`src/rtl/pipeline_skid_stage_if.sv`:
```
// Valid/ready handshake bundle carrying one WIDTH-bit stage word.
// master drives valid/data and samples ready; slave is the mirror image.
interface pipeline_skid_stage_if #(
  parameter int WIDTH = 32
);
  logic             valid;
  logic             ready;
  logic [WIDTH-1:0] data;

  modport master (output valid, output data, input ready);
  modport slave  (input valid, input data, output ready);
endinterface

```
`src/rtl/pipeline_skid_stage.sv`:
```
// Elastic inter-stage register: output register plus one-entry skid buffer, registered ready.
// Define PIPE_STAGE_STALL_CNT_EN to build the saturating downstream stall counter.
module pipeline_skid_stage #(
  parameter int               WIDTH     = 32,
  parameter logic [WIDTH-1:0] RESET_VAL = '0
) (
  input  logic                  clk,
  input  logic                  rst,
  input  logic                  flush,
  pipeline_skid_stage_if.slave  up,
  pipeline_skid_stage_if.master dn,
  output logic [31:0]           stall_count
);

  logic             valid_q, valid_d;
  logic [WIDTH-1:0] data_q, data_d;
  logic             skid_vld_q, skid_vld_d;
  logic [WIDTH-1:0] skid_dat_q, skid_dat_d;
  logic             in_fire;
  logic             out_free;

  // ready comes straight off the skid flop so downstream stalls never ripple upstream
  assign up.ready = ~skid_vld_q;
  assign dn.valid = valid_q;
  assign dn.data  = data_q;

  assign in_fire  = up.valid & ~skid_vld_q;
  assign out_free = ~valid_q | dn.ready;

  always_comb begin
    valid_d    = valid_q;
    data_d     = data_q;
    skid_vld_d = skid_vld_q;
    skid_dat_d = skid_dat_q;
    if (flush) begin
      valid_d    = 1'b0;
      skid_vld_d = 1'b0;
    end else if (out_free) begin
      if (skid_vld_q) begin
        data_d     = skid_dat_q;
        valid_d    = 1'b1;
        skid_vld_d = 1'b0;
      end else if (in_fire) begin
        data_d  = up.data;
        valid_d = 1'b1;
      end else begin
        valid_d = 1'b0;
      end
    end else if (in_fire) begin
      skid_dat_d = up.data;
      skid_vld_d = 1'b1;
    end
  end

  always_ff @(posedge clk) begin
    if (rst) begin
      valid_q    <= 1'b0;
      data_q     <= RESET_VAL;
      skid_vld_q <= 1'b0;
      skid_dat_q <= RESET_VAL;
    end else begin
      valid_q    <= valid_d;
      data_q     <= data_d;
      skid_vld_q <= skid_vld_d;
      skid_dat_q <= skid_dat_d;
    end
  end

`ifdef PIPE_STAGE_STALL_CNT_EN
  logic [31:0] stall_cnt_q, stall_cnt_d;

  // flush deliberately leaves the count alone; only reset clears it
  always_comb begin
    stall_cnt_d = stall_cnt_q;
    if (valid_q && !dn.ready && (stall_cnt_q != 32'hFFFF_FFFF))
      stall_cnt_d = stall_cnt_q + 32'd1;
  end

  always_ff @(posedge clk) begin
    if (rst) stall_cnt_q <= 32'd0;
    else     stall_cnt_q <= stall_cnt_d;
  end

  assign stall_count = stall_cnt_q;
`else
  assign stall_count = 32'd0;
`endif

endmodule
```
`src/flat_wrapper.sv`:
```
// flat-port wrapper written by rule: the top's interface ports become plain ports
module pipeline_skid_stage_flat 
#(
  parameter int               WIDTH     = 32,
  parameter logic [WIDTH-1:0] RESET_VAL = '0
)
  (clk, rst, flush, stall_count, up_valid, up_data, up_ready, dn_valid, dn_data, dn_ready);
  pipeline_skid_stage_if #(.WIDTH(WIDTH)) up_i ();
  pipeline_skid_stage_if #(.WIDTH(WIDTH)) dn_i ();
  input  logic clk;
  input  logic rst;
  input  logic flush;
  output logic [31:0] stall_count;
  input wire logic [$bits(up_i.valid)-1:0] up_valid;
  input wire logic [$bits(up_i.data)-1:0] up_data;
  output wire logic [$bits(up_i.ready)-1:0] up_ready;
  output wire logic [$bits(dn_i.valid)-1:0] dn_valid;
  output wire logic [$bits(dn_i.data)-1:0] dn_data;
  input wire logic [$bits(dn_i.ready)-1:0] dn_ready;
  assign up_i.valid = up_valid;
  assign up_i.data = up_data;
  assign up_ready = up_i.ready;
  assign dn_valid = dn_i.valid;
  assign dn_data = dn_i.data;
  assign dn_i.ready = dn_ready;
  pipeline_skid_stage #(.WIDTH(WIDTH), .RESET_VAL(RESET_VAL)) u_core (.clk(clk), .rst(rst), .flush(flush), .up(up_i), .dn(dn_i), .stall_count(stall_count));
endmodule
```
`config.mk`:
```
export PLATFORM = asap7
export DESIGN_NAME = pipeline_skid_stage_flat
export DESIGN_NICKNAME = d
export VERILOG_FILES = /design/src/rtl/pipeline_skid_stage_if.sv /design/src/rtl/pipeline_skid_stage.sv /design/src/flat_wrapper.sv
export SDC_FILE = /design/constraint.sdc
export NUM_CORES = 1
export LEC_CHECK = 0
export BUFFER_PORTS_ARGS = -buffer_cell BUFx2_ASAP7_75t_R
export CORE_ASPECT_RATIO = 1.75
export CORE_MARGIN = 2.5
export CORE_UTILIZATION = 35
export CORNER = WC
export CTS_CLUSTER_DIAMETER = 30
export DETAILED_ROUTE_END_ITERATION = 10
export PLACE_DENSITY = 0.68
export SETUP_SLACK_MARGIN = 20.0
export SYNTH_ARGS = -nofsm -noshare
export SYNTH_HDL_FRONTEND = slang
export SYNTH_SLANG_ARGS = --single-unit
```
`constraint.sdc`:
```
# times in ps, capacitances in fF
create_clock -name clk -period 700 [get_ports clk]
set_clock_uncertainty 10 [all_clocks]
set_input_delay 140 -clock clk [delete_from_list [all_inputs] [get_ports clk]]
set_output_delay 140 -clock clk [all_outputs]
set_load 1 [all_outputs]
```
### After elaboration in Yosys (flattened, before gate mapping)

Index checks and enable logic that the tools add are counted.
W data, S select, Z words.

| operators by class | value |
|---|---|
| muxes and demuxes | 4 |
| bitwise logic cells | 6 |
| reduce and logical (&&, ||, !) cells | 5 |

Operator list:

| kind | count |
|---|---|
| $mux W32 | 2 |
| $reduce_and A3 Y1 | 2 |
| $not A1 Y1 | 4 |
| $reduce_or A3 Y1 | 1 |
| $mux W1 | 2 |
| $reduce_bool A2 Y1 | 1 |
| $reduce_or A2 Y1 | 1 |
| $and A1 B1 Y1 | 1 |
| $or A1 B1 Y1 | 1 |

| storage, ports and cells | value |
|---|---|
| input bits | 37 |
| word-level logic and storage cells | 19 |
| bits in registers | 66 |
| output and inout port bits | 66 |

### Depth between registers and ports, before layout

Gate-level depths: netlist (run 1).

| logic depth | value |
|---|---|
| depth after elaboration | 4 |
| depth in mapped cells | 7 |
| mapped depth without buffers | 4 |

### Worst setup path before layout (run 1)

Ideal clock, no wire load.

| timing path | value |
|---|---|
| path kind | input-to-reg |
| start point | input up_valid |
| end point | register u_core.skid_dat_q[18] |
| slack | 285.0 ps |
| cell stages on the path | 7 |
| required time | 662.7 ps |
| arrival | 377.7 ps |
| library setup time | 27.3 ps |
| cells stage by stage | INVx2 -> OR5x1 -> BUFx6f -> BUFx6f -> NAND2x1 -> OA211x2 -> BUFx3 |

| on the way | value |
|---|---|
| longest elaborated chain between the ends | 2 |

Ends and longest elaborated chain:

| item | RTL line | RTL |
|---|---|---|
| start: declaration | flat_wrapper.sv:14 | `input wire logic [$bits(up_i.valid)-1:0] up_valid;` |
| $and A1 B1 Y1 | pipeline_skid_stage.sv:27 | `assign in_fire = up.valid & ~skid_vld_q;` |
| $reduce_and A3 Y1 (no source line) | n/a |  |
| end signal: assignment | pipeline_skid_stage.sv:65 | `skid_dat_q <= skid_dat_d;` |
| end: declaration | pipeline_skid_stage.sv:18 | `logic [WIDTH-1:0] skid_dat_q, skid_dat_d;` |

Every way passes these cells.
A chain may end at the register's enable or synchronous reset.

### Final worst setup path (run 1)

| timing path | value |
|---|---|
| start point | register u_core.skid_vld_q |
| end point | register u_core.skid_dat_q[29] |

| on the way | value |
|---|---|
| longest elaborated chain between the ends | 3 |

Ends and longest elaborated chain:

| item | RTL line | RTL |
|---|---|---|
| start: declaration | pipeline_skid_stage.sv:17 | `logic skid_vld_q, skid_vld_d;` |
| start signal: assignment | pipeline_skid_stage.sv:64 | `skid_vld_q <= skid_vld_d;` |
| $not A1 Y1 | pipeline_skid_stage.sv:27 |  |
| $and A1 B1 Y1 | pipeline_skid_stage.sv:27 |  |
| $reduce_and A3 Y1 (no source line) | n/a |  |

Every way passes these cells.

==> impl_metrics.json, run 1 <==
{
  "cts_max_level": 3,
  "top_layer_used": "M5",
  "synth_cells": 392,
  "fp.dieArea_sq_um": 284,
  "tns_ps": 0,
  "initial_core_util": 0.361,
  "period_needed_ps": 501,
  "wirelength_m2_um": 372,
  "cts_resized": 0,
  "hold_path.class": "input pin to flop",
  "first_global_vias": 3034,
  "cts_hold_buf": 0,
  "hold_viol": 0,
  "rows": 56,
  "critPathKind": "flop to flop",
  "slew_violations": 0,
  "antenna_cells": 0,
  "die-width_um": 13.9,
  "setup_viol": 0,
  "root_buffer": "BUFx4",
  "fmax_mhz": 2000,
  "dr_wl_m4_um": 104,
  "max_slew_margin": 0.282,
  "clk_latency_ps": 90,
  "synthDistinctLibCells": 14,
  "wl_um": 983,
  "path_max_fanout": 64,
  "grt_overflow": 0,
  "drtIter0Drc": 80,
  "cts_tree": "built",
  "cts_num_sinks": 66,
  "fin_nets": 455,
  "grt_setup_unrepaired": "false",
  "syn_area_per_cell_sq_um": 0.123,
  "port_buffers": 70,
  "ys_seq_elements": 66,
  "drtAntennaViolNets": 0,
  "synth_warnings": 1,
  "p_per_area_nw_per_um2": 3310,
  "drive_above_1_share": 0.448,
  "ir_worst_vdd_uv": 788,
  "first_pass_iters": 2,
  "tightest_slew_ps": 230,
  "end_kind": "flop",
  "cts_buffers": 9,
  "cp-start-kind": "flop",
  "drv_cap": 0,
  "grt_max_degree": 65,
  "drc": 0,
  "dr_total_vias": 3042,
  "grt_usage": 0.0416,
  "die_height_um": 20.5,
  "area_growth_pct": 9.25,
  "fin_crit_sh": 0.715,
  "ios": 103,
  "fillers": 708,
  "core_sq_um": 133,
  "wl_m3_um": 399,
  "syn_area_sq_um": 48.1,
  "p_leak_nw": 669,
  "status": "complete, no violations",
  "grt_pass1_wl_um": 1530,
  "post-cts-setup-buffer-count": 0,
  "dp_hpwl_um": 728,
  "clk_path_buf_depth": 2,
  "ys_seq_area_frac": 0.400,
  "worstPathRequired_ps": 759,
  "fin_hold_ws_ps": 81.7,
  "cp.arrival_ps": 560,
  "place.gp.congestion": 0.502,
  "wl_per_cell_um": 1.84,
  "via_per_inst": 5.70,
  "path_clk_slew_ps": 32
}
## final timing paths
path / startpoint / to / slack (ps) / cells after the start
worst max-delay path: u_core.skid_vld_q / u_core.skid_dat_q[29] / 199 / 5
worst min register to register: u_core.dn.data[12] / u_core.dn.data[12] / 106 / 2
worst max register to register: u_core.skid_vld_q / u_core.skid_dat_q[29] / 199 / 5
worst min-delay path: flush / u_core.dn.valid / 82 / 3
## layout make-up
cell class / count / area [sq um] / share of cell area
multi-input cells: 199 / 19.9 / 0.378
flip-flops and latches: 66 / 19.2 / 0.366
repair buffers: 74 / 5.51 / 0.105
well taps: 112 / 3.27 / 0.0622
inverters: 36 / 1.63 / 0.0311
clock buffers: 14 / 1.55 / 0.0294
tie cells: 32 / 1.40 / 0.0266
clock inverters: 1 / 0.0729 / 0.00139
## per-stage QoR
step | power (mW) | setup WS (ps) | area (sq um) | std cells | utilization
6_report | 0.174 | 199 | 52.5 | 534 | 0.395
5_1_grt | 0.180 | 183 | 52.5 | 534 | 0.395
4_1_cts | 0.175 | 219 | 52.5 | 534 | 0.395
3_5_place_dp | 0.117 | 223 | 50.9 | 519 | 0.383
3_3_place_gp | 0.117 | 229 | 50.9 | 519 | 0.383
2_1_floorplan | 0.114 | 285 | 49.5 | 423 | -
## logic make-up (layout without fill, tap and decap cells)
kind of cell | after synthesis | in the layout | synth area share
other cells | 1 | 32 | 0.000909
flops | 66 | 66 | 0.400
compound gates | 98 | 98 | 0.229
simple gates | 101 | 101 | 0.184
buf+inv | 126 | 125 | 0.186
## synthesized netlist by cell type
cell / n / area share
OA211x2: 64 / 0.16
NOR2x1: 34 / 0.062
BUFx3: 34 / 0.062
AOI211x1: 1 / 0.0036
AND3x1: 1 / 0.0018
INVx1: 35 / 0.032
INVx2: 1 / 0.0012
OR5x1: 1 / 0.0024
TIELOx1: 1 / 0.00091
NAND2x1: 65 / 0.12
BUFx2: 52 / 0.079
OA21x2: 33 / 0.070
DFFHQNx1: 66 / 0.40
BUFx6f: 4 / 0.012
## registers in the layout (all words and copies together) (netlist names)
| signal | flops |
|---|---|
| u_core.dn.data | 32 |
| u_core.dn.valid | 1 |
| u_core.skid_dat_q | 32 |
| u_core.skid_vld_q | 1 |
## worst max-delay path, cell delays in order (launching register included)
cell and delay [ps]:
DFFHQNx1 108, INVx3 72, OR5x1 80, BUFx5 71, NAND2x1 43, OA211x2 47
## layout by cell type, fill, tap and decap left out, types with 2 or more instances in the layout
cell type and instances:
NAND2x1 65, TIELOx1 32, BUFx5 2, OA21x2 33, BUFx4f 3, OA211x2 64
BUFx4 9, DFFHQNx1 66, BUFx3 2, INVx2 2, INVx1 33, NOR2x1 34
INVx3 2, BUFx2 71
## power by group
group          switching (mW)  total [mW]  internal (mW)
Sequential            0.00201      0.0937         0.0915
Combinational         0.00945      0.0199         0.0100
Clock                  0.0301      0.0604         0.0303
## layer usage
metal | track usage | vias up
M1 | - | 1238
M2 | 0.0797 | 1603
M3 | 0.0725 | 149
M4 | 0.0257 | 52
M5 | 0.0293 | 0
M6 | 0 | 0
M7 | 0 | -
No activity file was read; power rests on OpenSTA's default activity.
==> run 2: changes to the inputs <==
Clock period 700 ps to 470 ps, I/O delays scaled along.
==> run 2 against run 1 <==
  * Worst hold slack worse by 48 ps
  * Critical path depth stayed put
  * Sequential share of layout area is 0.57 points lower
  * Global-route usage hardly changed
  * Clock-buffer cell count is 1 higher
  * First-iteration DRC count is 24% lower
  * Register-to-register slack worse by 130 ps
  * Critical endpoint is now u_core.skid_dat_q[11]
  * Largest cell class unchanged
==> impl_metrics.json, run 2 (synthesis results as in run 1) <==
{
  "status": "complete, no violations",
  "grt_usage": 0.0416,
  "p_per_area_nw_per_um2": 5370,
  "fmax_mhz": 2470,
  "worstPathRequired_ps": 529,
  "root_buffer": "BUFx4",
  "grt_pass1_wl_um": 1520,
  "rows": 56,
  "cts_num_sinks": 66,
  "final_common_cell": "BUFx2",
  "cts_resized": 0,
  "setup_viol": 0,
  "instances_no_fill": 536,
  "fin_nets": 456,
  "grt_overflow": 0,
  "tightest_slew_ps": 198,
  "initial_core_util": 0.361,
  "drv_cap": 0,
  "area_growth_pct": 11.0,
  "p_leak_nw": 691,
  "grt_max_degree": 65,
  "rrSetupSlack_ps": 65,
  "grt_setup_unrepaired": "false",
  "crit_path_end": "u_core.skid_dat_q[11]",
  "clk_path_buf_depth": 2,
  "tns_ps": 0,
  "r2r-end": "u_core.skid_dat_q[11]",
  "port_buffers": 70,
  "fp.dieArea_sq_um": 284,
  "hold_path.class": "input pin to flop",
  "final_core_util": 0.401,
  "hold_viol": 0,
  "fin_crit_sh": 0.862,
  "drtAntennaViolNets": 0,
  "critPathTopFamily": "flip-flops",
  "die-width_um": 13.9,
  "max_slew_margin": 0.380,
  "cp-start-kind": "flop",
  "dp_hpwl_um": 712,
  "cp.arrival_ps": 464,
  "antenna_cells": 0,
  "ir_worst_vdd_uv": 1380,
  "cts_hold_buf": 0,
  "first_pass_iters": 3,
  "slew_violations": 0,
  "path_max_fanout": 64,
  "wl_per_cell_um": 1.81,
  "critPathKind": "flop to flop",
  "reg2regPathDepth": 5,
  "cp-startpoint": "u_core.skid_vld_q",
  "wl_um": 970,
  "cts_tree": "built",
  "r2r_start": "u_core.skid_vld_q",
  "place.gp.congestion": 0.490,
  "cts_buffers": 9,
  "drc": 0,
  "final_cell_area_sq_um": 53.4,
  "clk_latency_ps": 91,
  "end_kind": "flop",
  "final_cell_mix": "70 x BUFx2, 66 x DFFHQNx1, 65 x NAND2x1",
  "first_global_vias": 2997,
  "drtIter0Drc": 61,
  "cp_slowest_cell": "DFFHQNx1",
  "drive_above_1_share": 0.450,
  "slowest_delay_ps": 109,
  "crit_cells": 5,
  "placed_cell_area_sq_um": 51.1,
  "worstPathCellList": "INVx3 -> OR5x1 -> BUFx6f -> NAND2x1 -> OA211x2",
  "core_sq_um": 133,
  "via_per_inst": 5.60,
  "dp_cells": 520,
  "die_height_um": 20.5,
  "dr_total_vias": 3003,
  "cts_max_level": 3,
  "crit_buf_inv": 2,
  "ios": 103,
  "path_clk_slew_ps": 34,
  "period_needed_ps": 405,
  "post-cts-setup-buffer-count": 0
}
[run 2: per-stage QoR]
stage               total power, mW  worst slack, ps  hold WS [ps]
floorplan                     0.169             96.5           101
global placement              0.174             69.6           105
detailed placement            0.174             61.3           105
CTS                           0.289             78.7          31.2
global route                  0.295             61.1          28.9
finish                        0.286             64.7          34.0
[run 2: worst min path at each step]
stage,startpoint,end,slack (ps),cells after the start
global placement,u_core.dn.valid,u_core.skid_vld_q,105,2
global route,flush,u_core.dn.valid,29,3
floorplan,u_core.dn.valid,u_core.skid_vld_q,101,2
detailed placement,u_core.dn.data[24],u_core.dn.data[24],105,2
finish,flush,u_core.dn.valid,34,3
CTS,flush,u_core.dn.valid,31,3
[run 2: worst min-delay path, stage by stage]
cell and delay (ps):
BUFx2 23, NOR2x1 16, OA21x2 25
[run 2: final cells by class]
class                   count  area [sq um]
flip-flops and latches     66          19.2
inverters                  36          1.63
well taps                 112          3.27
repair buffers             75          5.69
multi-input cells         199          19.9
clock buffers              15          2.20
clock inverters             1        0.0729
fillers                   686          79.7
tie cells                  32          1.40
[run 2: per-layer routing]
metal	share of wire	global-route usage	wire length [um]	vias up
M7	0	0	0	-
M6	0	0	0	0
M5	0.12	0.0328	114	0
M4	0.12	0.0277	121	63
M3	0.39	0.0699	379	157
M2	0.36	0.0779	354	1542
M1	-	-	-	1241
[run 2: where the power goes]
part	internal [mW]	total [mW]	switching, mW
clock network	0.0711	0.117	0.0464
logic	0.0150	0.0297	0.0141
registers	0.136	0.139	0.00300
total	0.222	0.286	0.0635
==> run 3: changes to the inputs <==
==> constraint.sdc (replaced) <==
# times in ps, capacitances in fF
create_clock -name clk -period 470 [get_ports clk]
set_clock_uncertainty 10 [all_clocks]
set_input_delay 70.5 -clock clk [delete_from_list [all_inputs] [get_ports clk]]
set_output_delay 70.5 -clock clk [all_outputs]
set_load 1 [all_outputs]
==> run 3 against run 2 <==
  * Clock power is 24% lower
  * Design area is 0.98% lower
  * Sequential power hardly changed
  * Total power is 9.7% lower
  * Worst hold slack worse by 21 ps
  * Register-to-register slack worse by 11 ps
  * Cell count stayed put
  * Non-clock buffer count is 1 higher
  * Fmax is 2.7% lower
  * First-iteration DRC count is 9.8% lower
  * Global-route usage hardly changed
  * Critical endpoint is now u_core.skid_dat_q[14]
  * Largest cell class unchanged
==> impl_metrics.json, run 3 (synthesis results as in run 1) <==
{
  "dr_total_vias": 2949,
  "fin_crit_sh": 0.886,
  "area_growth_pct": 9.88,
  "clk_path_buf_depth": 2,
  "wl_um": 981,
  "ios": 103,
  "ir_worst_vdd_uv": 1190,
  "grt_pass1_wl_um": 1520,
  "p_per_area_nw_per_um2": 4900,
  "drc": 0,
  "cp.arrival_ps": 474,
  "tns_ps": 0,
  "end_kind": "flop",
  "wirelength_m2_um": 370,
  "final_common_cell": "BUFx2",
  "root_buffer": "BUFx4",
  "path_max_fanout": 64,
  "critPathKind": "flop to flop",
  "worstPathRequired_ps": 528,
  "grt_setup_unrepaired": "false",
  "antenna_cells": 0,
  "tightest_slew_ps": 213,
  "drtIter0Drc": 55,
  "die_height_um": 20.5,
  "drive_above_1_share": 0.450,
  "dp_hpwl_um": 732,
  "via_per_inst": 5.50,
  "cp-start-kind": "flop",
  "path_clk_slew_ps": 33,
  "clk_latency_ps": 90,
  "cts_resized": 0,
  "wl_m3_um": 398,
  "placed_cell_area_sq_um": 51.2,
  "rows": 56,
  "first_pass_iters": 3,
  "cts_buffers": 9,
  "core_sq_um": 133,
  "wl_per_cell_um": 1.83,
  "fin_nets": 457,
  "p_leak_nw": 678,
  "port_buffers": 70,
  "grt_overflow": 0,
  "cts_hold_buf": 0,
  "max_slew_margin": 0.334,
  "post-cts-setup-buffer-count": 0,
  "status": "complete, no violations",
  "drtAntennaViolNets": 0,
  "fmax_mhz": 2400,
  "dr_wl_m4_um": 108,
  "final_cell_area_sq_um": 52.9,
  "initial_core_util": 0.361,
  "hold_viol": 0,
  "grt_max_degree": 65,
  "cts_num_sinks": 66,
  "place.gp.congestion": 0.492,
  "slew_violations": 0,
  "die-width_um": 13.9,
  "drv_cap": 0,
  "cts_max_level": 3,
  "period_needed_ps": 416,
  "hold_path.class": "input pin to flop",
  "grt_usage": 0.0418,
  "cts_tree": "built",
  "fp.dieArea_sq_um": 284,
  "first_global_vias": 2944,
  "setup_viol": 0,
  "final_cell_mix": "72 x BUFx2, 66 x DFFHQNx1, 65 x NAND2x1"
}
-- run 3: cell types whose count changed in the layout (fill, tap and decap cells not counted) --
cell    before  now
BUFx4f       2    3
BUFx2       70   72
BUFx24       1    0
BUFx10       3    1
BUFx5        3    1
BUFx6f       1    3
-- run 3: routing by layer --
layer | up-vias | part of all wire | track usage
M1 | 1242 | - | -
M2 | 1509 | 0.38 | 0.0791
M3 | 138 | 0.41 | 0.0737
M4 | 60 | 0.11 | 0.0263
M5 | 0 | 0.10 | 0.0290
M6 | 0 | 0 | 0
M7 | - | 0 | 0
-- run 3: cell type report --
cell class / count / area (sq um)
fill: 707 / 80.2
multi-input combinational: 199 / 19.9
sequential: 66 / 19.2
timing repair buffer: 76 / 5.82
tap: 112 / 3.27
inverter: 36 / 1.63
clock buffer: 14 / 1.55
tie: 32 / 1.40
clock inverter: 1 / 0.0729
-- run 3: power breakdown --
group | switching, mW | internal, mW | total [mW]
logic | 0.0142 | 0.0152 | 0.0298
registers | 0.00299 | 0.136 | 0.139
clock network | 0.0444 | 0.0451 | 0.0895
total | 0.0615 | 0.197 | 0.259
-- run 3: metrics by stage --
step	setup WS, ps	hold slack, ps	utilization	instances	power (mW)
4_1_cts	85.3	10.8	0.397	536	0.261
3_5_place_dp	89.0	104	0.385	521	0.174
5_1_grt	70.5	7.29	0.397	536	0.268
6_report	53.5	13.1	0.397	536	0.259
2_1_floorplan	96.5	78.3	-	423	0.169
3_3_place_gp	92.5	105	0.385	521	0.174
-- run 3: path summary, 6_finish.rpt --
kind         depth (start not counted)                    end               start  slack, ps
max reg2reg                          5  u_core.skid_dat_q[14]   u_core.skid_vld_q         54
min                                  3        u_core.dn.valid               flush         13
min reg2reg                          2     u_core.dn.data[22]  u_core.dn.data[22]        104
max                                  5  u_core.skid_dat_q[14]   u_core.skid_vld_q         54
-- run 3: critical path, cell delays in order (launching register included) --
cell and delay, ps:
DFFHQNx1 109, INVx3 19, OR5x1 66, BUFx6f 52, NAND2x1 40, OA211x2 46
